The PDK used here is IHP SG13G2 with a modified .lib file: the timing, capacitance and power values were changed, while the .lef, .gds and wire RC files are unchanged. All results below are for the modified .lib, and differ from what the original PDK gives.

===== src/rtl/hazard_pkg.sv =====
// rtl/hazard_pkg.sv - shared types and defaults for the pipeline hazard controller
package hazard_pkg;

  // Default register address width (32 architectural registers).
  localparam int REG_AW_DEF = 5;

  // Execute-stage operand source select.
  typedef enum logic [1:0] {
    FWD_RF = 2'b00,
    FWD_W  = 2'b01,
    FWD_M  = 2'b10
  } fwd_sel_e;

  // Hazard sequencer states.
  typedef enum logic [1:0] {
    RST_FLUSH = 2'b00,
    RUN       = 2'b01,
    MEM_WAIT  = 2'b10
  } hz_state_e;

endpackage


===== src/rtl/hazard_ctrl_fwd_sel.sv =====
// rtl/hazard_ctrl_fwd_sel.sv - forward-select for one Execute operand (M beats W, x0 never forwarded)
module fwd_sel
  import hazard_pkg::*;
#(
  parameter int AW = REG_AW_DEF
) (
  input  logic [AW-1:0] rs_addr,
  input  logic [AW-1:0] rd_addr_m,
  input  logic          wr_en_m,
  input  logic [AW-1:0] rd_addr_w,
  input  logic          wr_en_w,
  output fwd_sel_e      sel
);

  // Youngest producer wins; a write to x0 has no architectural effect.
  always_comb begin
    sel = FWD_RF;
    if (wr_en_m && (rd_addr_m == rs_addr) && (rd_addr_m != '0)) begin
      sel = FWD_M;
    end else if (wr_en_w && (rd_addr_w == rs_addr) && (rd_addr_w != '0)) begin
      sel = FWD_W;
    end
  end

endmodule


===== src/rtl/hazard_ctrl.sv =====
// rtl/hazard_ctrl.sv - pipeline hazard scheduler: forwarding, stalls, flushes; HAZARD_PERF_EN adds perf counters
module hazard_ctrl
  import hazard_pkg::*;
#(
  parameter int REG_AW        = REG_AW_DEF,
  parameter int RST_FLUSH_CYC = 2
) (
  input  logic              clk_i,
  input  logic              rst_i,
  input  logic [REG_AW-1:0] rs1_addr_D,
  input  logic [REG_AW-1:0] rs2_addr_D,
  input  logic [REG_AW-1:0] rs1_addr_E,
  input  logic [REG_AW-1:0] rs2_addr_E,
  input  logic [REG_AW-1:0] rd_addr_E,
  input  logic [REG_AW-1:0] rd_addr_M,
  input  logic [REG_AW-1:0] rd_addr_W,
  input  logic              mem_rd_E,
  input  logic              reg_wr_en_M,
  input  logic              reg_wr_en_W,
  input  logic              mispredict_E,
  input  logic              lsu_busy_M,
  output logic [1:0]        forward_A_E,
  output logic [1:0]        forward_B_E,
  output logic              stall_F,
  output logic              stall_D,
  output logic              stall_E,
  output logic              stall_M,
`ifdef HAZARD_PERF_EN
  output logic [31:0]       perf_stall_cnt_o,
  output logic [31:0]       perf_flush_cnt_o,
`endif
  output logic              flush_D,
  output logic              flush_E
);

  localparam int CNT_W = (RST_FLUSH_CYC > 1) ? $clog2(RST_FLUSH_CYC) : 1;
  localparam logic [CNT_W-1:0] CNT_INIT = CNT_W'(RST_FLUSH_CYC - 1);

  fwd_sel_e fwd_a;
  fwd_sel_e fwd_b;

  hz_state_e        state;
  hz_state_e        state_nxt;
  logic [CNT_W-1:0] cnt;
  logic [CNT_W-1:0] cnt_nxt;
  logic             pend_flush;
  logic             pend_nxt;

  logic             lu;
  logic             stall_all;
  logic             stall_fd;
  logic             fl_d;
  logic             fl_e;

  fwd_sel #(.AW(REG_AW)) u_fwd_a (
    .rs_addr   (rs1_addr_E),
    .rd_addr_m (rd_addr_M),
    .wr_en_m   (reg_wr_en_M),
    .rd_addr_w (rd_addr_W),
    .wr_en_w   (reg_wr_en_W),
    .sel       (fwd_a)
  );

  fwd_sel #(.AW(REG_AW)) u_fwd_b (
    .rs_addr   (rs2_addr_E),
    .rd_addr_m (rd_addr_M),
    .wr_en_m   (reg_wr_en_M),
    .rd_addr_w (rd_addr_W),
    .wr_en_w   (reg_wr_en_W),
    .sel       (fwd_b)
  );

  assign forward_A_E = fwd_a;
  assign forward_B_E = fwd_b;

  // A load in E whose result the D instruction needs cannot be forwarded in time.
  assign lu = mem_rd_E && (rd_addr_E != '0) &&
              ((rd_addr_E == rs1_addr_D) || (rd_addr_E == rs2_addr_D));

  // State, reset-window counter and deferred mispredict flag.
  always_ff @(posedge clk_i) begin
    if (rst_i) begin
      state      <= RST_FLUSH;
      cnt        <= CNT_INIT;
      pend_flush <= 1'b0;
    end else begin
      state      <= state_nxt;
      cnt        <= cnt_nxt;
      pend_flush <= pend_nxt;
    end
  end

  // Next state and control outputs; busy memory outranks redirects, redirects outrank load-use.
  always_comb begin
    state_nxt = state;
    cnt_nxt   = cnt;
    pend_nxt  = pend_flush;
    stall_all = 1'b0;
    stall_fd  = 1'b0;
    fl_d      = 1'b0;
    fl_e      = 1'b0;
    if (rst_i) begin
      fl_d = 1'b1;
      fl_e = 1'b1;
    end else begin
      case (state)
        RST_FLUSH: begin
          fl_d = 1'b1;
          fl_e = 1'b1;
          if (cnt == '0) begin
            state_nxt = RUN;
          end else begin
            cnt_nxt = cnt - CNT_W'(1);
          end
        end
        RUN, MEM_WAIT: begin
          if (lsu_busy_M) begin
            // Whole pipe freezes; a redirect seen now is replayed on exit.
            stall_all = 1'b1;
            state_nxt = MEM_WAIT;
            if (mispredict_E) begin
              pend_nxt = 1'b1;
            end
          end else begin
            state_nxt = RUN;
            pend_nxt  = 1'b0;
            if (mispredict_E || pend_flush) begin
              // D is wrong-path, so a coincident load-use is irrelevant.
              fl_d = 1'b1;
              fl_e = 1'b1;
            end else if (lu) begin
              stall_fd = 1'b1;
              fl_e     = 1'b1;
            end
          end
        end
        default: begin
          state_nxt = RST_FLUSH;
          cnt_nxt   = CNT_INIT;
          pend_nxt  = 1'b0;
        end
      endcase
    end
  end

  assign stall_F = stall_all | stall_fd;
  assign stall_D = stall_all | stall_fd;
  assign stall_E = stall_all;
  assign stall_M = stall_all;
  assign flush_D = fl_d;
  assign flush_E = fl_e;

`ifdef HAZARD_PERF_EN
  logic mp_flush;

  assign mp_flush = !rst_i && ((state == RUN) || (state == MEM_WAIT)) &&
                    !lsu_busy_M && (mispredict_E || pend_flush);

  // Saturating event counters for stall cycles and mispredict-driven flushes.
  always_ff @(posedge clk_i) begin
    if (rst_i) begin
      perf_stall_cnt_o <= '0;
      perf_flush_cnt_o <= '0;
    end else begin
      if (stall_F && (perf_stall_cnt_o != 32'hFFFF_FFFF)) begin
        perf_stall_cnt_o <= perf_stall_cnt_o + 32'd1;
      end
      if (mp_flush && (perf_flush_cnt_o != 32'hFFFF_FFFF)) begin
        perf_flush_cnt_o <= perf_flush_cnt_o + 32'd1;
      end
    end
  end
`endif

endmodule


===== config.mk =====
export PLATFORM = ihp-sg13g2
export DESIGN_NAME = hazard_ctrl
export DESIGN_NICKNAME = d
export VERILOG_FILES = /design/src/rtl/hazard_pkg.sv /design/src/rtl/hazard_ctrl_fwd_sel.sv /design/src/rtl/hazard_ctrl.sv
export SDC_FILE = /design/constraint.sdc
export NUM_CORES = 1
export LEC_CHECK = 0
export BUFFER_PORTS_ARGS = -buffer_cell sg13g2_buf_2
export CELL_PAD_IN_SITES_DETAIL_PLACEMENT = 0
export CELL_PAD_IN_SITES_GLOBAL_PLACEMENT = 1
export CORE_AREA = 20 20 83 86
export DETAILED_ROUTE_END_ITERATION = 10
export DIE_AREA = 0 0 103 106
export GPL_TIMING_DRIVEN = 0
export LIB_FILES = /design/modified/sg13g2_stdcell_typ_1p20V_25C.lib
export PLACE_DENSITY = 0.77
export SETUP_SLACK_MARGIN = 0.02
export SKIP_CTS_REPAIR_TIMING = 1
export SYNTH_ARGS = -nofsm -noshare
export SYNTH_HDL_FRONTEND = slang
export SYNTH_SLANG_ARGS = --single-unit

===== constraint.sdc =====
create_clock -name clk_i -period 1.1 [get_ports clk_i]
set_input_delay 0.11 -clock clk_i [delete_from_list [all_inputs] [get_ports clk_i]]
set_output_delay 0.11 -clock clk_i [all_outputs]
set_load 0.05 [all_outputs]

===== ihp-sg13g2_excerpts/config.mk =====
# Excerpt of ihp-sg13g2/config.mk
# A value set with ?= is a default, which the design's own settings replace.
export DONT_USE_CELLS += \
sg13g2_lgcp_1 \
sg13g2_sighold \
sg13g2_slgcp_1 \
sg13g2_dfrbp_2
export IO_PLACER_V ?= Metal2
export IO_PLACER_H ?= Metal3
export MIN_ROUTING_LAYER    ?= Metal2
export MAX_ROUTING_LAYER    ?= Metal5

===== ihp-sg13g2_excerpts/tech.lef =====
# Excerpt of ihp-sg13g2/lef/sg13g2_tech.lef
LAYER Metal1
  TYPE ROUTING ;
  DIRECTION HORIZONTAL ;
  PITCH 0.42 ;
  WIDTH 0.16 ;
END Metal1
LAYER Metal2
  TYPE ROUTING ;
  DIRECTION VERTICAL ;
  PITCH 0.48 ;
  WIDTH 0.20 ;
END Metal2
LAYER Metal3
  TYPE ROUTING ;
  DIRECTION HORIZONTAL ;
  PITCH 0.42 ;
  WIDTH 0.20 ;
END Metal3
LAYER Metal4
  TYPE ROUTING ;
  DIRECTION VERTICAL ;
  PITCH 0.48 ;
  WIDTH 0.20 ;
END Metal4
LAYER Metal5
  TYPE ROUTING ;
  DIRECTION HORIZONTAL ;
  PITCH 0.42 ;
  WIDTH 0.20 ;
END Metal5
# Excerpt of ihp-sg13g2/lef/sg13g2_stdcell.lef
SITE CoreSite
  CLASS CORE ;
  SIZE 0.48 BY 3.78 ;
END CoreSite

===== ihp-sg13g2_excerpts/setRC.tcl =====
# Excerpt of ihp-sg13g2/setRC.tcl
# kohm/um and pF/um, for estimates until the routed wires are extracted.
set_layer_rc -layer Metal2 -resistance 2.53519E-03 -capacitance 1.69121E-04
set_layer_rc -layer Metal3 -resistance 1.54329E-03 -capacitance 1.82832E-04
set_layer_rc -layer Metal4 -resistance 6.31424E-04 -capacitance 1.66454E-04
set_layer_rc -layer Metal5 -resistance 6.84051E-04 -capacitance 8.57431E-05
set_wire_rc -signal -resistance 2.07259E-03 -capacitance 1.73072E-04
set_wire_rc -clock -resistance 2.48603E-03 -capacitance 1.44812E-04

===== ihp-sg13g2_excerpts/modified/cells.lib =====
/* Modified .lib (not the original IHP SG13G2 values) */
/* Excerpt of the modified library that the flow read. Cells: for some kinds of gate, the type with
   the most instances after synthesis of the first run. It also covers part of the worst setup path
   after synthesis of the first run. Delay tables are given for some arcs of that path, cut to the
   rows and columns near its slews and loads. Of an arc's conditions, only those that set its delay
   on the path are kept. The other tables are samples, cut to their first index points. Other cells,
   attributes and tables are omitted. */
/* /design/modified/sg13g2_stdcell_typ_1p20V_25C.lib (modified) */
library (sg13g2_stdcell_typ_1p20V_25C) {
  delay_model : table_lookup;
  capacitive_load_unit (1,pf);
  leakage_power_unit : "1pW";
  time_unit : "1ns";
  voltage_unit : "1V";
  input_threshold_pct_fall : 50;
  input_threshold_pct_rise : 50;
  nom_voltage : 1.2;
  output_threshold_pct_fall : 50;
  output_threshold_pct_rise : 50;
  slew_lower_threshold_pct_fall : 20;
  slew_lower_threshold_pct_rise : 20;
  slew_upper_threshold_pct_fall : 80;
  slew_upper_threshold_pct_rise : 80;
  power_lut_template (POWER_7x7ds1) {
    variable_1 : input_transition_time;
    variable_2 : total_output_net_capacitance;
  }
  lu_table_template (TIMING_DELAY_7x7ds1) {
    variable_1 : input_net_transition;
    variable_2 : total_output_net_capacitance;
  }
  power_lut_template (passive_POWER_7x1ds1) {
    variable_1 : input_transition_time;
  }
  cell (sg13g2_a21oi_1) {
    area : 9.072;
    cell_leakage_power : 46.9356;
    pin (Y) {
      direction : "output";
      function : "!((A1*A2)+B1)";
      timing () {
        related_pin : "A1";
        timing_sense : negative_unate;
        timing_type : combinational;
        cell_rise (TIMING_DELAY_7x7ds1) {
          index_1 ("0.0186, 0.0966, 0.174");
          index_2 ("0.001, 0.0234, 0.039");
          values ( \
            "0.032368, 0.123305, 0.185428", \
            "0.050127, 0.145702, 0.208117", \
            "0.0598483, 0.164532, 0.227741" \
          );
        }
      }
    }
    pin (A1) {
      direction : "input";
      capacitance : 0.00244128;
    }
    pin (A2) {
      direction : "input";
      capacitance : 0.00247009;
    }
    pin (B1) {
      direction : "input";
      capacitance : 0.00233141;
    }
  }
  cell (sg13g2_and2_1) {
    area : 9.072;
    cell_leakage_power : 55.044;
    pin (X) {
      direction : "output";
      function : "(A*B)";
      timing () {
        related_pin : "A";
        timing_sense : positive_unate;
        timing_type : combinational;
        cell_rise (TIMING_DELAY_7x7ds1) {
          index_1 ("0.0186, 0.0966");
          index_2 ("0.001, 0.0234");
          values ( \
            "0.0656345, 0.133731", \
            "0.0975023, 0.166563" \
          );
        }
      }
    }
    pin (A) {
      direction : "input";
      capacitance : 0.0021866;
    }
    pin (B) {
      direction : "input";
      capacitance : 0.00218106;
    }
  }
  cell (sg13g2_buf_1) {
    area : 7.2576;
    cell_leakage_power : 71.7061;
    pin (X) {
      direction : "output";
      function : "A";
      timing () {
        related_pin : "A";
        timing_sense : positive_unate;
        timing_type : combinational;
        cell_rise (TIMING_DELAY_7x7ds1) {
          index_1 ("0.0186, 0.0966");
          index_2 ("0.001, 0.0234");
          values ( \
            "0.0313116, 0.0726485", \
            "0.0522738, 0.0940136" \
          );
        }
      }
    }
    pin (A) {
      direction : "input";
      capacitance : 0.00242183;
    }
  }
  cell (sg13g2_dfrbpq_1) {
    area : 48.9888;
    cell_leakage_power : 204.206;
    pin (Q) {
      direction : "output";
      function : "IQ";
      timing () {
        related_pin : "CLK";
        timing_sense : non_unate;
        timing_type : rising_edge;
        cell_rise (TIMING_DELAY_7x7ds1) {
          index_1 ("0.0186, 0.0966");
          index_2 ("0.001, 0.0234, 0.039");
          values ( \
            "0.143807, 0.203832, 0.243682", \
            "0.178372, 0.238926, 0.278883" \
          );
        }
      }
    }
    pin (CLK) {
      direction : "input";
      capacitance : 0.0025758;
      internal_power () {
        rise_power (passive_POWER_7x1ds1) {
          index_1 ("0.0186, 0.0966");
          values ( \
            "0.00839557, 0.00810198" \
          );
        }
      }
    }
    pin (D) {
      direction : "input";
      capacitance : 0.00132025;
    }
    pin (RESET_B) {
      direction : "input";
      capacitance : 0.00473059;
    }
    ff (IQ,IQN) {
      clear : "RESET_B'";
      clocked_on : "CLK";
      next_state : "D";
    }
  }
  cell (sg13g2_inv_1) {
    area : 5.4432;
    cell_leakage_power : 39.692;
    pin (Y) {
      direction : "output";
      function : "!(A)";
      timing () {
        related_pin : "A";
        timing_sense : negative_unate;
        timing_type : combinational;
        cell_rise (TIMING_DELAY_7x7ds1) {
          index_1 ("0.0186, 0.0966, 0.174");
          index_2 ("0.001, 0.0234, 0.039");
          values ( \
            "0.0143953, 0.0594278, 0.0896959", \
            "0.0278834, 0.0891653, 0.120639", \
            "0.0346215, 0.112721, 0.147866" \
          );
        }
      }
    }
    pin (A) {
      direction : "input";
      capacitance : 0.00332624;
    }
  }
  cell (sg13g2_mux2_1) {
    area : 18.144;
    cell_leakage_power : 133.023;
    pin (X) {
      direction : "output";
      function : "(!S*A0)+(S*A1)";
      timing () {
        related_pin : "A0";
        timing_sense : positive_unate;
        timing_type : combinational;
        cell_rise (TIMING_DELAY_7x7ds1) {
          index_1 ("0.0186, 0.0966, 0.174");
          index_2 ("0.001, 0.0234, 0.039");
          values ( \
            "0.049768, 0.0942547, 0.122218", \
            "0.0721395, 0.116836, 0.14486", \
            "0.0873632, 0.132622, 0.160736" \
          );
        }
      }
    }
    pin (A0) {
      direction : "input";
      capacitance : 0.00311422;
    }
    pin (A1) {
      direction : "input";
      capacitance : 0.00323076;
    }
    pin (S) {
      direction : "input";
      capacitance : 0.00565635;
    }
  }
  cell (sg13g2_nand2b_1) {
    area : 9.072;
    cell_leakage_power : 74.5984;
    pin (Y) {
      direction : "output";
      function : "!(!A_N*B)";
    }
    pin (A_N) {
      direction : "input";
      capacitance : 0.00253366;
    }
    pin (B) {
      direction : "input";
      capacitance : 0.00341867;
    }
  }
  cell (sg13g2_nand3_1) {
    area : 9.072;
    pin (Y) {
      direction : "output";
      function : "!(A*B*C)";
      timing () {
        related_pin : "C";
        timing_sense : negative_unate;
        timing_type : combinational;
        cell_fall (TIMING_DELAY_7x7ds1) {
          index_1 ("0.0186, 0.0966");
          index_2 ("0.001, 0.0234");
          values ( \
            "0.0640092, 0.215615", \
            "0.09284, 0.250615" \
          );
        }
      }
    }
    pin (A) {
      direction : "input";
      capacitance : 0.00325414;
    }
    pin (B) {
      direction : "input";
      capacitance : 0.00340072;
    }
    pin (C) {
      direction : "input";
      capacitance : 0.00336646;
    }
  }
  cell (sg13g2_nor3_1) {
    area : 9.072;
    cell_leakage_power : 63.7063;
    pin (Y) {
      direction : "output";
      function : "!(A+B+C)";
    }
    pin (A) {
      direction : "input";
      capacitance : 0.00252922;
    }
    pin (B) {
      direction : "input";
      capacitance : 0.0025387;
    }
    pin (C) {
      direction : "input";
      capacitance : 0.00243496;
    }
  }
  cell (sg13g2_nor4_1) {
    area : 10.8864;
    pin (Y) {
      direction : "output";
      function : "!(A+B+C+D)";
      timing () {
        related_pin : "B";
        timing_sense : negative_unate;
        timing_type : combinational;
        cell_rise (TIMING_DELAY_7x7ds1) {
          index_1 ("0.0186, 0.0966");
          index_2 ("0.0234, 0.039, 0.0648");
          values ( \
            "0.290918, 0.432015, 0.665193", \
            "0.311162, 0.45272, 0.686253" \
          );
        }
      }
    }
    pin (A) {
      direction : "input";
      capacitance : 0.00250887;
    }
    pin (B) {
      direction : "input";
      capacitance : 0.00252252;
    }
    pin (C) {
      direction : "input";
      capacitance : 0.00249676;
    }
    pin (D) {
      direction : "input";
      capacitance : 0.00237938;
    }
  }
  cell (sg13g2_nor4_2) {
    area : 21.7728;
    pin (Y) {
      direction : "output";
      function : "!(A+B+C+D)";
      timing () {
        related_pin : "A";
        timing_sense : negative_unate;
        timing_type : combinational;
        cell_fall (TIMING_DELAY_7x7ds1) {
          index_1 ("0.3294, 0.6408, 1.263");
          index_2 ("0.0468, 0.078, 0.1296");
          values ( \
            "0.17532, 0.216259, 0.274111", \
            "0.240777, 0.296237, 0.370951", \
            "0.333013, 0.410933, 0.513802" \
          );
        }
      }
    }
    pin (A) {
      direction : "input";
      capacitance : 0.00483746;
    }
    pin (B) {
      direction : "input";
      capacitance : 0.00480241;
    }
    pin (C) {
      direction : "input";
      capacitance : 0.00476453;
    }
    pin (D) {
      direction : "input";
      capacitance : 0.00464853;
    }
  }
  cell (sg13g2_o21ai_1) {
    area : 9.072;
    cell_leakage_power : 102.578;
    pin (Y) {
      direction : "output";
      function : "!((A1+A2)*B1)";
      timing () {
        related_pin : "A1";
        timing_sense : negative_unate;
        timing_type : combinational;
        cell_rise (TIMING_DELAY_7x7ds1) {
          index_1 ("0.0186, 0.0966");
          index_2 ("0.001, 0.0234, 0.039");
          values ( \
            "0.043447, 0.145358, 0.21514", \
            "0.0619764, 0.166421, 0.236387" \
          );
        }
      }
      internal_power () {
        related_pin : "B1";
        rise_power (POWER_7x7ds1) {
          index_1 ("0.0186, 0.0966");
          index_2 ("0.001, 0.0234");
          values ( \
            "0.00124282, 0.0016197", \
            "0.00113027, 0.00144649" \
          );
        }
      }
    }
    pin (A1) {
      direction : "input";
      capacitance : 0.00330412;
    }
    pin (A2) {
      direction : "input";
      capacitance : 0.00327379;
    }
    pin (B1) {
      direction : "input";
      capacitance : 0.00314544;
    }
  }
  cell (sg13g2_or4_1) {
    area : 14.5152;
    cell_leakage_power : 59.5723;
    pin (X) {
      direction : "output";
      function : "(A+B+C+D)";
      timing () {
        related_pin : "A";
        timing_sense : positive_unate;
        timing_type : combinational;
        cell_rise (TIMING_DELAY_7x7ds1) {
          index_1 ("0.0186, 0.0966");
          index_2 ("0.001, 0.0234, 0.039");
          values ( \
            "0.06755, 0.137191, 0.181376", \
            "0.11063, 0.180118, 0.224318" \
          );
        }
      }
    }
    pin (A) {
      direction : "input";
      capacitance : 0.00297603;
    }
    pin (B) {
      direction : "input";
      capacitance : 0.00287172;
    }
    pin (C) {
      direction : "input";
      capacitance : 0.00283405;
    }
    pin (D) {
      direction : "input";
      capacitance : 0.00273963;
    }
  }
  cell (sg13g2_tiehi) {
    area : 7.2576;
    cell_leakage_power : 36.5816;
    pin (L_HI) {
      direction : "output";
      function : "1";
    }
  }
  cell (sg13g2_xnor2_1) {
    area : 14.5152;
    pin (Y) {
      direction : "output";
      function : "!(A^B)";
      timing () {
        related_pin : "A";
        timing_sense : positive_unate;
        timing_type : combinational;
        when : "B";
        cell_rise (TIMING_DELAY_7x7ds1) {
          index_1 ("0.0186, 0.0966, 0.174");
          index_2 ("0.001, 0.0234");
          values ( \
            "0.0452134, 0.0873599", \
            "0.0644242, 0.107181", \
            "0.0775651, 0.121011" \
          );
        }
      }
    }
    pin (A) {
      direction : "input";
      capacitance : 0.00444121;
    }
    pin (B) {
      direction : "input";
      capacitance : 0.00401976;
    }
  }
  cell (sg13g2_xor2_1) {
    area : 14.5152;
    cell_leakage_power : 99.8012;
    pin (X) {
      direction : "output";
      function : "(A^B)";
      internal_power () {
        related_pin : "B";
        rise_power (POWER_7x7ds1) {
          index_1 ("0.0186, 0.0966, 0.174");
          index_2 ("0.001, 0.0234");
          values ( \
            "0.00571459, 0.00537787", \
            "0.00515417, 0.00510953", \
            "0.005029, 0.00504603" \
          );
        }
      }
    }
    pin (A) {
      direction : "input";
      capacitance : 0.00453876;
    }
    pin (B) {
      direction : "input";
      capacitance : 0.00405713;
    }
  }
}

The following results are with the modified .lib, not the original.
After elaboration in Yosys (flattened, before gate mapping)
Index checks and enable logic that the tools add are counted.

storage, ports and cells
  flip-flop bits (word level) = 4
  input bits = 42
  output and inout port bits = 10
  word-level logic and storage cells = 62

operators by class
  add/subtract/negate cells = 1
  equality and inequality tests = 10
  mux-type cells = 28
  bitwise operators = 2
  reductions and logical operators = 18

operator list
  cell                   number
  $eq A5 B5 Y1           6
  $mux W1                19
  $reduce_bool A5 Y1     3
  $logic_and A1 B1 Y1    10
  $mux W2                4
  $pmux W1 S2            4
  $pmux W2 S2            1
  $ne A3 B3 Y1 const B   1
  $eq A2 B1 Y1 const B   1
  $eq A2 B2 Y1 const B   1
  $logic_not A2 Y1       1
  $logic_or A1 B1 Y1     2
  $ne A2 B2 Y1 const B   1
  $reduce_and A2 Y1      1
  $reduce_or A2 Y1       1
  $not A1 Y1             1
  $or A1 B1 Y1           1
  $sub A1 B1 Y1 const B  1

Longest topological paths before layout
Gate-level depths: netlist of the first run.

  depth after elaboration = 9
  mapped depth = 5
  depth with buffers taken out = 4

Cells and area by module
From an unflattened synthesis of the first run, not the netlist that was laid out.

second synthesis, totals
  cells, all modules = 94
  area, all modules = 1193.8 um^2

modules (own cells, without submodules)
  module       instances  cells an instance  area each (um^2)  sequential area each (um^2)
  hazard_ctrl  1          54                 714.8             196.0
  fwd_sel      2          20                 239.5             0.0

Least setup slack after synthesis of the first run
OpenSTA, ideal clock, no wires.

  path kind = input port to output port
  from = input rd_addr_M[2]
  to = output forward_A_E[0]
  arrival time = 1.080 ns
  data required time = 0.990 ns
  setup slack = -0.090 ns
  stages = 4
  buffers on the path = 0
  cells stage by stage = xnor2_1 -> nand3_1 -> nor4_1 -> nor4_2

on the way
  longest elaborated chain between the ends = 4
  elaborated cells on any way between the ends = 5
  classes of those cells = eq/ne: 1; mux: 1; reduce/logical: 3

ends and longest elaborated chain
  item                   line                       source
  from (decl)            hazard_ctrl.sv:15          input logic [REG_AW-1:0] rd_addr_M,
  $eq A5 B5 Y1           hazard_ctrl_fwd_sel.sv:18  if (wr_en_m && (rd_addr_m == rs_addr) && (rd_addr_m != '0)) begin
  $logic_and A1 B1 Y1    hazard_ctrl_fwd_sel.sv:18
  $logic_and A1 B1 Y1 *  hazard_ctrl_fwd_sel.sv:18
  $mux W2 *              hazard_ctrl_fwd_sel.sv:18
  to (decl)              hazard_ctrl.sv:22          output logic [1:0] forward_A_E,

Mark *: on every way between the ends. The rest lies on a longest branch, timed or not.

Worst setup path in the final report of the first run
  from = register state[1]
  to = output stall_F

on the way
  longest elaborated chain between the ends = 5
  elaborated cells on any way between the ends = 8
  classes of those cells = eq/ne: 2; mux: 4; bitwise: 1; reduce/logical: 1

ends and longest elaborated chain
  item                                          line                source
  from (decl)                                   hazard_ctrl.sv:42   hz_state_e state;
  from (signal assigned)                        hazard_ctrl.sv:87   state <= state_nxt;
  $eq A2 B1 Y1 or $eq A2 B2 Y1 (tied branches)  hazard_ctrl.sv:106  case (state)
  $reduce_or A2 Y1 *                            hazard_ctrl.sv:106
  $mux W1                                       hazard_ctrl.sv:106
  $mux W1                                       hazard_ctrl.sv:102  if (rst_i) begin
  $or A1 B1 Y1 *                                hazard_ctrl.sv:146  assign stall_F = stall_all | stall_fd;
  to (decl)                                     hazard_ctrl.sv:24   output logic stall_F,

Marked as above.

Cells and area after synthesis of the first run, for the excerpt's cell types
cells by type
  cell type        number  area (um^2)
  xor2_1           24      348.4
  o21ai_1          8       72.6
  xnor2_1          7       101.6
  nor3_1           6       54.4
  inv_1            5       27.2
  dfrbpq_1         4       196.0
  or4_1            4       58.1
  nor4_1           4       43.5
  nor4_2           2       43.5
  a21oi_1          2       18.1
  nand2b_1         2       18.1
  nand3_1          2       18.1
  buf_1            2       14.5
  mux2_1           1       18.1
  and2_1           1       9.1
  tiehi            1       7.3
  other types (5)  12      103.4
  all cells        87      1152.1

Worst setup path after synthesis of the first run, arc by arc
OpenSTA, ideal clock, no wires.

start of the path
  path kind = input port to output port
  arrival at the input port = 0.1100 ns

arc by arc
  cell type  arc     edge in and out  input transition (ns)  output load (pF)  cell delay (ns)  output arrival (ns)
  xnor2_1    A to Y  rise to rise     0.0000                 0.0035            0.0453           0.1553
  nand3_1    C to Y  rise to fall     0.0358                 0.0025            0.0808           0.2361
  nor4_1     B to Y  fall to rise     0.0547                 0.0548            0.5843           0.8205
  nor4_2     A to Y  rise to fall     0.7280                 0.0500            0.2597           1.0802

end of the path
  arrival time = 1.0802 ns
  data required time = 0.9900 ns
  setup slack = -0.0902 ns

The following results are with the modified .lib, not the original.
==> results of run 1 <==
==> layer usage <==
metal | vias up | track usage
Metal5 | - | 0
Metal4 | 0 | 0
Metal3 | 10 | 0.0586
Metal2 | 300 | 0.123
Metal1 | 409 | -
==> sequential cells by signal, indices dropped and copies added (netlist names) <==
register / cells
state: 2
cnt: 1
pend_flush: 1
==> power by group through the flow <==
stage          clock network (uW)  registers (uW)  logic [uW]
6_report                     66.8             170         185
5_1_grt                      80.0             171         203
4_1_cts                      70.3             169         185
3_5_place_dp                    0             170         184
3_3_place_gp                    0             170         179
2_1_floorplan                   0             167         107
==> worst min path at each step <==
stage                    end  cells after the start
floorplan           state[0]                      1
global placement    state[0]                      2
detailed placement  state[0]                      2
CTS                 state[0]                      2
global route        state[1]                      2
finish              state[0]                      2
==> layout by cell type (no fill, tap or decap) <==
| master | instances |
|---|---|
| inv_1 | 5 |
| dfrbpq_2 | 1 |
| nand2b_1 | 2 |
| xnor2_1 | 7 |
| buf_1 | 2 |
| nand3_1 | 2 |
| a21oi_1 | 2 |
| a22oi_1 | 1 |
| dfrbpq_1 | 3 |
| or4_1 | 4 |
| xor2_1 | 24 |
| nor2b_1 | 3 |
| and2_1 | 1 |
| buf_2 | 54 |
| nor4_1 | 2 |
| mux2_1 | 1 |
| nor3_2 | 2 |
| nor2_1 | 6 |
| nor3_1 | 4 |
| o21ai_1 | 8 |
| nand3b_1 | 1 |
| tiehi | 4 |
| nor4_2 | 4 |
| or2_1 | 1 |
==> through the flow <==
stage          total power (uW)  utilization  hold WS [ns]  instance area [um2]
2_1_floorplan               275            -         0.157                 1200
3_5_place_dp                354        0.441         0.229                 1670
5_1_grt                     455        0.451         0.146                 1700
3_3_place_gp                349        0.441         0.227                 1670
4_1_cts                     425        0.449         0.144                 1690
6_report                    422        0.451         0.144                 1700
==> cell families (layout without fill, tap and decap cells) <==
kind of cell | after synthesis | in the layout | share of synthesized area
other | 1 | 4 | 0.00630
multiplexers | 1 | 1 | 0.0157
buffers and inverters | 7 | 61 | 0.0362
flip-flops | 4 | 4 | 0.170
XOR/XNOR | 31 | 31 | 0.391
AO/OA/AOI/OAI | 11 | 11 | 0.0882
AND/OR/NAND/NOR | 32 | 32 | 0.293
==> cell type report <==
| class | instances | area share |
|---|---|---|
| tie cells | 4 | 0.0171 |
| plain buffers | 2 | 0.00853 |
| clock buffers | 3 | 0.0160 |
| repair buffers | 51 | 0.272 |
| inverters | 5 | 0.0160 |
| flip-flops and latches | 4 | 0.116 |
| multi-input cells | 75 | 0.554 |
==> critical path: stages, from the launching register on <==
cell	delay [ns]
dfrbpq_1	0.22
xnor2_1	0.10
nor3_2	0.07
nand3b_1	0.11
o21ai_1	0.11
buf_1	0.06
buf_2	0.09
==> impl_metrics.env, run 1 <==
export IMPL_status="complete, no violations"
export IMPL_synth_commonest_cells="xor2_1, o21ai_1, xnor2_1, nor2_1, nor3_1"
export IMPL_num_fill_cells=248
export IMPL_core_um2=3770
export IMPL_power_density_nw_per_um2=248
export IMPL_period_share=0.854
export IMPL_r2r_worst_path_cells=3
export IMPL_avgSynthCellArea_um2=13.2
export IMPL_numCtsBuffers=3
export IMPL_power_internal_uw=272
export IMPL_grt_pass1_wl_um=5000
export IMPL_routed_wl_um=3430
export IMPL_routedLengthmetal2_um=2080
export IMPL_ys_flop_type="dfrbpq_1"
export IMPL_cap_violations=0
export IMPL_die_h_um=106
export IMPL_gp_congestion=0.588
export IMPL_fin_nets=188
export IMPL_rr_startpoint="state[0]"
export IMPL_crit_required_ns=0.99
export IMPL_cts_tree="done"
export IMPL_ant_nets=0
export IMPL_tightest_slew_ns=0.122
export IMPL_seq_area_um2=198
export IMPL_tns_ns=0
export IMPL_ys_seq_area_frac=0.170
export IMPL_nWellTaps=0
export IMPL_fin_ws_ns=0.160
export IMPL_port_buffers=51
export IMPL_dr_total_vias=719
export IMPL_dieArea_um2=10900
export IMPL_p_sw_uw=150
export IMPL_insertedDiodeCount=0
export IMPL_wl_metal3_um=1290
export IMPL_vias_per_cell=4.99
export IMPL_sequentialPowerShare=0.402
export IMPL_critPathLaunch="state[1]"
export IMPL_dp_hpwl_um=3160
export IMPL_ys_types=21
export IMPL_grt_setup_unrepaired="false"
export IMPL_ys_ff_latch=4
export IMPL_antenna_found_initial=0
export IMPL_drive_gt1_frac=0.424
export IMPL_r2r_end="pend_flush"
export IMPL_multi_input_area_um2=943
export IMPL_fmax_ghz=1.06
export IMPL_end_kind="output pin"
export IMPL_first_iter_violations=19
export IMPL_start_kind="register"
export IMPL_globalRouteOverflowTotal=0
export IMPL_top_layer="Metal4"
export IMPL_cp_max_fo=6
export IMPL_maxSlewViolCount=0
export IMPL_peakVddDrop_mv=2.21
export IMPL_synth_top_cell_by_area="xor2_1"
export IMPL_power_frac_comb=0.439
export IMPL_place_inst=141
export IMPL_rows=16
export IMPL_drt_pass1_iter_count=4
export IMPL_switching_share=0.354
export IMPL_cp_data_arrival_time_ns=0.83
export IMPL_synth_top_area_share=0.302
export IMPL_p_leak_uw=0.0849
export IMPL_setup_viol=0
export IMPL_first_global_vias=792
export IMPL_crit_type="register to output pin"
export IMPL_path_clk_slew_ns=0.02
export IMPL_die_w_um=103
export IMPL_hold_violations=0
export IMPL_htree_num_levels=1
export IMPL_dr_wl_metal4_um=57
export IMPL_io_pins=52
export IMPL_r2r_slack_ns=0.50
export IMPL_area_delta_synth_final_pct=47.7
export IMPL_crit_path_end="stall_F"
export IMPL_post_route_drc_count=0
export IMPL_yosysWarnings=1
export IMPL_instances_no_fill=144
export IMPL_hp_start="rst_i"
export IMPL_place_ws_ns=0.216
export IMPL_synth_area_top_cells="xor2_1, dfrbpq_1, xnor2_1, o21ai_1, or4_1"
export IMPL_p_clk_frac=0.158
export IMPL_fin_skew_ns=0.00116
export IMPL_period_needed_ns=0.940
export IMPL_netlist_instances=87
export IMPL_hp_class="input pin to register"
export IMPL_clockBufferDepth=2
export IMPL_clk_latency_ns=0.08
export IMPL_cts_root_buf="buf_2"
export IMPL_grt_max_degree=9
export IMPL_detail_route_wl_per_cell_um=23.8
export IMPL_synth_most_common_cell="xor2_1"
export IMPL_initial_core_util=0.305
export IMPL_grt_usage=0.0430
export IMPL_slew_headroom=0.951
export IMPL_drv_fanout=0
export IMPL_synthesis_area_um2=1150
export IMPL_cts_sinks=4
(Power assumes the default switching activity.)
==> run 2, diff against run 1 <==
Settings changed: CTS_BUF_LIST set to sg13g2_buf_8.
The following results are with the modified .lib, not the original.
==> run 2 against run 1 <==
Compared with the run above:
- non-clock buffer count is the same
- sequential share of layout area shrank 0.34 points
- global-route usage rose by 0.16 points
- sequential power hardly changed
- clock skew down 0.00078 ns
- routed wire length up 1.5%
- clock power rose to 2.7 times the previous value
- clock-buffer cell count unchanged
- critical path type unchanged
- largest power group unchanged
- highest routed layer unchanged
==> impl_metrics.env, run 2 (synthesis results as in run 1) <==
export IMPL_path_delay_family="flip-flops"
export IMPL_die_h_um=106
export IMPL_hold_depth=2
export IMPL_cap_violations=0
export IMPL_initial_core_util=0.305
export IMPL_cp_max_fo=8
export IMPL_r2r_worst_path_cells=3
export IMPL_grt_usage=0.0446
export IMPL_dr_total_vias=738
export IMPL_cp_data_arrival_time_ns=0.86
export IMPL_peakVddDrop_mv=1.98
export IMPL_largestRegisters="state: 2 flops, cnt: 1 flops, pend_flush: 1 flops"
export IMPL_hp_class="input pin to register"
export IMPL_dieArea_um2=10900
export IMPL_nWellTaps=0
export IMPL_slew_headroom=0.949
export IMPL_die_w_um=103
export IMPL_end_kind="output pin"
export IMPL_cts_root_buf="buf_8"
export IMPL_insertedDiodeCount=0
export IMPL_hp_start="rst_i"
export IMPL_critPathSlowestCell="dfrbpq_1"
export IMPL_first_iter_violations=30
export IMPL_fin_nets=188
export IMPL_vias_per_cell=5.13
export IMPL_grt_pass1_wl_um=5110
export IMPL_top_register="state"
export IMPL_routed_wl_um=3480
export IMPL_hold_violations=0
export IMPL_first_global_vias=802
export IMPL_numCtsBuffers=3
export IMPL_clockBufferDepth=2
export IMPL_fin_util=0.460
export IMPL_ant_nets=0
export IMPL_grt_max_degree=9
export IMPL_crit_chain="xnor2_1 > nor3_1 > nand3b_1 > o21ai_1 > buf_1 > buf_2"
export IMPL_gp_congestion=0.588
export IMPL_fin_skew_ns=0.000378
export IMPL_r2r_end="pend_flush"
export IMPL_crit_type="register to output pin"
export IMPL_globalRouteOverflowTotal=0
export IMPL_tns_ns=0
export IMPL_antenna_found_initial=0
export IMPL_drive_gt1_frac=0.410
export IMPL_port_buffers=51
export IMPL_start_kind="register"
export IMPL_mostFrequentLayoutCell="buf_2"
export IMPL_holdPathEnd="state[0]"
export IMPL_core_um2=3770
export IMPL_crit_required_ns=0.99
export IMPL_detail_route_wl_per_cell_um=24.2
export IMPL_clk_latency_ns=0.07
export IMPL_htree_num_levels=1
export IMPL_path_buf_inv=2
export IMPL_dp_hpwl_um=3160
export IMPL_final_cell_mix="buf_2, xor2_1, o21ai_1"
export IMPL_rr_startpoint="state[0]"
export IMPL_cts_tree="done"
export IMPL_drt_pass1_iter_count=4
export IMPL_setup_viol=0
export IMPL_p_leak_uw=0.0848
export IMPL_drv_fanout=0
export IMPL_period_needed_ns=0.965
export IMPL_cts_sinks=4
export IMPL_path_clk_slew_ns=0.01
export IMPL_power_density_nw_per_um2=307
export IMPL_r2r_slack_ns=0.47
export IMPL_max_stage_delay_ns=0.22
export IMPL_io_pins=52
export IMPL_tightest_slew_ns=0.128
export IMPL_rows=16
export IMPL_total_power_uw=534
export IMPL_post_route_drc_count=0
export IMPL_grt_setup_unrepaired="false"
export IMPL_fmax_ghz=1.04
export IMPL_fin_hold_ws_ns=0.155
export IMPL_maxSlewViolCount=0
export IMPL_status="complete, no violations"
export IMPL_area_delta_synth_final_pct=50.7
export IMPL_largest_reg_flops=2
export IMPL_period_share=0.877
==> run 2: changes by cell type in the layout (fill, tap and decap cells not counted) <==
cell / change
dfrbpq_2: -1
buf_8: +3
buf_2: -3
dfrbpq_1: +1
nor3_1: +1
nor3_2: -1
==> run 2: how the worst max path moves through the flow <==
stage	from	cells after the start	endpoint
6_report	state[0]	6	stall_F
5_1_grt	state[0]	6	stall_F
4_1_cts	state[1]	6	stall_F
3_5_place_dp	state[1]	6	stall_F
3_3_place_gp	state[0]	6	stall_F
2_1_floorplan	state[0]	5	stall_F
==> run 2: per-stage QoR <==
stage          instances  cell area (um2)  setup slack, ns
3_3_place_gp         141             1670            0.240
3_5_place_dp         141             1670            0.216
5_1_grt              144             1740           0.0223
6_report             144             1740            0.135
4_1_cts              144             1740            0.130
2_1_floorplan         90             1200           0.0689
==> run 2: worst register-to-register path, stage delays in order (launching register included) <==
cell and delay (ns):
dfrbpq_1 0.21, nand2b_1 0.12, and2_1 0.08, nor4_1 0.11
==> run 2: layout make-up <==
class	instances	area, um2
fill	242	2040
multi-input combinational	75	936
buffer	2	14.5
inverter	5	27.2
sequential	4	196
clock buffer	3	70.8
timing repair buffer	51	463
tie	4	29.0
==> run 2: report_power, final <==
part	internal [uW]	switching [uW]
Clock	128	51.6
Combinational	76.7	109
Sequential	161	8.44
Total	365	169
==> run 2: metal layers <==
layer   share of wire  up-vias  track usage  wire, um
Metal5              0        -            0         0
Metal3           0.38       10       0.0586      1330
Metal1              -      410            -         -
Metal2           0.61      318        0.131      2110
Metal4          0.014        0            0        48
==> run 3, diff against run 2 <==
Settings changed: CORE_AREA 20 20 83 86 to 18 18 81 84, DIE_AREA 0 0 103 106 to 0 0 99 102, MAX_ROUTING_LAYER set to Metal4.
The following results are with the modified .lib, not the original.
==> run 3 against run 2 <==
Compared with the run above:
- clock power is 2% higher
- sequential power about the same
- non-clock buffer count is the same
- final cell count unchanged
- sequential share of layout area unchanged
- routed wire length is 7.2% lower
- worst setup slack gained 0.014 ns
- via count down 3.9%
- combinational power hardly changed
- global-route usage increased by 1.7 points
- critical path type unchanged
- critical endpoint unchanged
- largest cell class unchanged
- highest routed layer unchanged
==> impl_metrics.env, run 3 (synthesis results as in run 1) <==
export IMPL_end_kind="output pin"
export IMPL_numCtsBuffers=3
export IMPL_tns_ns=0
export IMPL_fin_skew_ns=0.00102
export IMPL_num_fill_cells=257
export IMPL_first_iter_violations=28
export IMPL_core_um2=4010
export IMPL_largest_reg_flops=2
export IMPL_p_leak_uw=0.0947
export IMPL_dp_hpwl_um=2870
export IMPL_period_needed_ns=0.951
export IMPL_holdPathEnd="state[0]"
export IMPL_wl_metal3_um=1140
export IMPL_cap_violations=0
export IMPL_hp_start="rst_i"
export IMPL_rr_startpoint="state[0]"
export IMPL_crit_required_ns=0.99
export IMPL_r2r_slack_ns=0.48
export IMPL_top_register="state"
export IMPL_cts_tree="done"
export IMPL_fin_nets=188
export IMPL_final_cell_mix="buf_2, xor2_1, o21ai_1"
export IMPL_drt_pass1_iter_count=4
export IMPL_io_pins=52
export IMPL_mostFrequentLayoutCell="buf_2"
export IMPL_grt_setup_unrepaired="false"
export IMPL_die_h_um=102
export IMPL_setup_viol=0
export IMPL_top_layer="Metal4"
export IMPL_largestRegisters="state: 2 flops, cnt: 1 flops, pend_flush: 1 flops"
export IMPL_drive_gt1_frac=0.410
export IMPL_routed_wl_um=3230
export IMPL_peakVddDrop_mv=2.65
export IMPL_instances_no_fill=144
export IMPL_power_density_nw_per_um2=309
export IMPL_cp_max_fo=8
export IMPL_ant_nets=0
export IMPL_place_inst=141
export IMPL_period_share=0.864
export IMPL_hold_violations=0
export IMPL_vias_per_cell=4.92
export IMPL_grt_max_degree=9
export IMPL_post_route_drc_count=0
export IMPL_antenna_found_initial=0
export IMPL_clk_latency_ns=0.07
export IMPL_slew_headroom=0.947
export IMPL_cts_sinks=4
export IMPL_insertedDiodeCount=0
export IMPL_dieArea_um2=10100
export IMPL_nWellTaps=0
export IMPL_status="complete, no violations"
export IMPL_r2r_worst_path_cells=3
export IMPL_rows=17
export IMPL_cp_data_arrival_time_ns=0.84
export IMPL_detail_route_wl_per_cell_um=22.4
export IMPL_htree_num_levels=1
export IMPL_globalRouteOverflowTotal=0
export IMPL_path_clk_slew_ns=0.01
export IMPL_first_global_vias=794
export IMPL_start_kind="register"
export IMPL_cts_root_buf="buf_8"
export IMPL_routedLengthmetal2_um=2080
export IMPL_maxSlewViolCount=0
export IMPL_gp_congestion=0.686
export IMPL_dr_wl_metal4_um=4
export IMPL_initial_core_util=0.287
export IMPL_crit_type="register to output pin"
export IMPL_grt_pass1_wl_um=4980
export IMPL_port_buffers=51
export IMPL_hold_depth=2
export IMPL_tightest_slew_ns=0.132
export IMPL_hp_class="input pin to register"
export IMPL_r2r_end="pend_flush"
export IMPL_dr_total_vias=709
export IMPL_die_w_um=99
export IMPL_drv_fanout=0
export IMPL_clockBufferDepth=2
export IMPL_fmax_ghz=1.05
export IMPL_area_delta_synth_final_pct=50.7
export IMPL_grt_usage=0.0619
[run 3: worst max-delay path by stage]
stage,endpoint,cells after the start,slack (ns),from
global placement,stall_F,6,0.24,state[0]
global route,stall_F,6,0.08,state[0]
floorplan,stall_F,5,0.07,state[0]
detailed placement,stall_F,6,0.22,state[0]
finish,stall_F,6,0.15,state[0]
CTS,stall_F,6,0.14,state[0]
[run 3: critical path, stage by stage, from the launching register on]
cell and delay, ns:
dfrbpq_1 0.23, xnor2_1 0.08, nor3_1 0.12, nand3b_1 0.12
o21ai_1 0.08, buf_1 0.05, buf_2 0.08
[run 3: layout make-up]
class                      instances  area, um2  share of cell area
tie                                4       29.0              0.0167
buffer                             2       14.5             0.00836
sequential                         4        196               0.113
multi-input combinational         75        936               0.539
clock buffer                       3       70.8              0.0408
timing repair buffer              51        463               0.266
inverter                           5       27.2              0.0157
[run 3: per-stage QoR]
stage / utilization / instance area [um2] / power (uW) / setup slack, ns / hold WS (ns)
after floorplan: - / 1200 / 275 / 0.0689 / 0.157
after global placement: 0.415 / 1670 / 348 / 0.243 / 0.229
after detailed placement: 0.415 / 1670 / 353 / 0.219 / 0.232
after CTS: 0.433 / 1740 / 538 / 0.138 / 0.155
after global routing: 0.433 / 1740 / 566 / 0.0826 / 0.164
final: 0.433 / 1740 / 536 / 0.149 / 0.155
[run 3: metal layers]
| layer | track usage | up-vias |
|---|---|---|
| Metal1 | - | 410 |
| Metal2 | 0.131 | 295 |
| Metal3 | 0.0565 | 4 |
| Metal4 | 0 | 0 |
| Metal5 | - | - |
[run 3: report_power, final]
group | switching (uW) | internal (uW) | total, uW
sequential | 9.03 | 161 | 170
combinational | 106 | 76.7 | 183
clock | 55.5 | 128 | 183
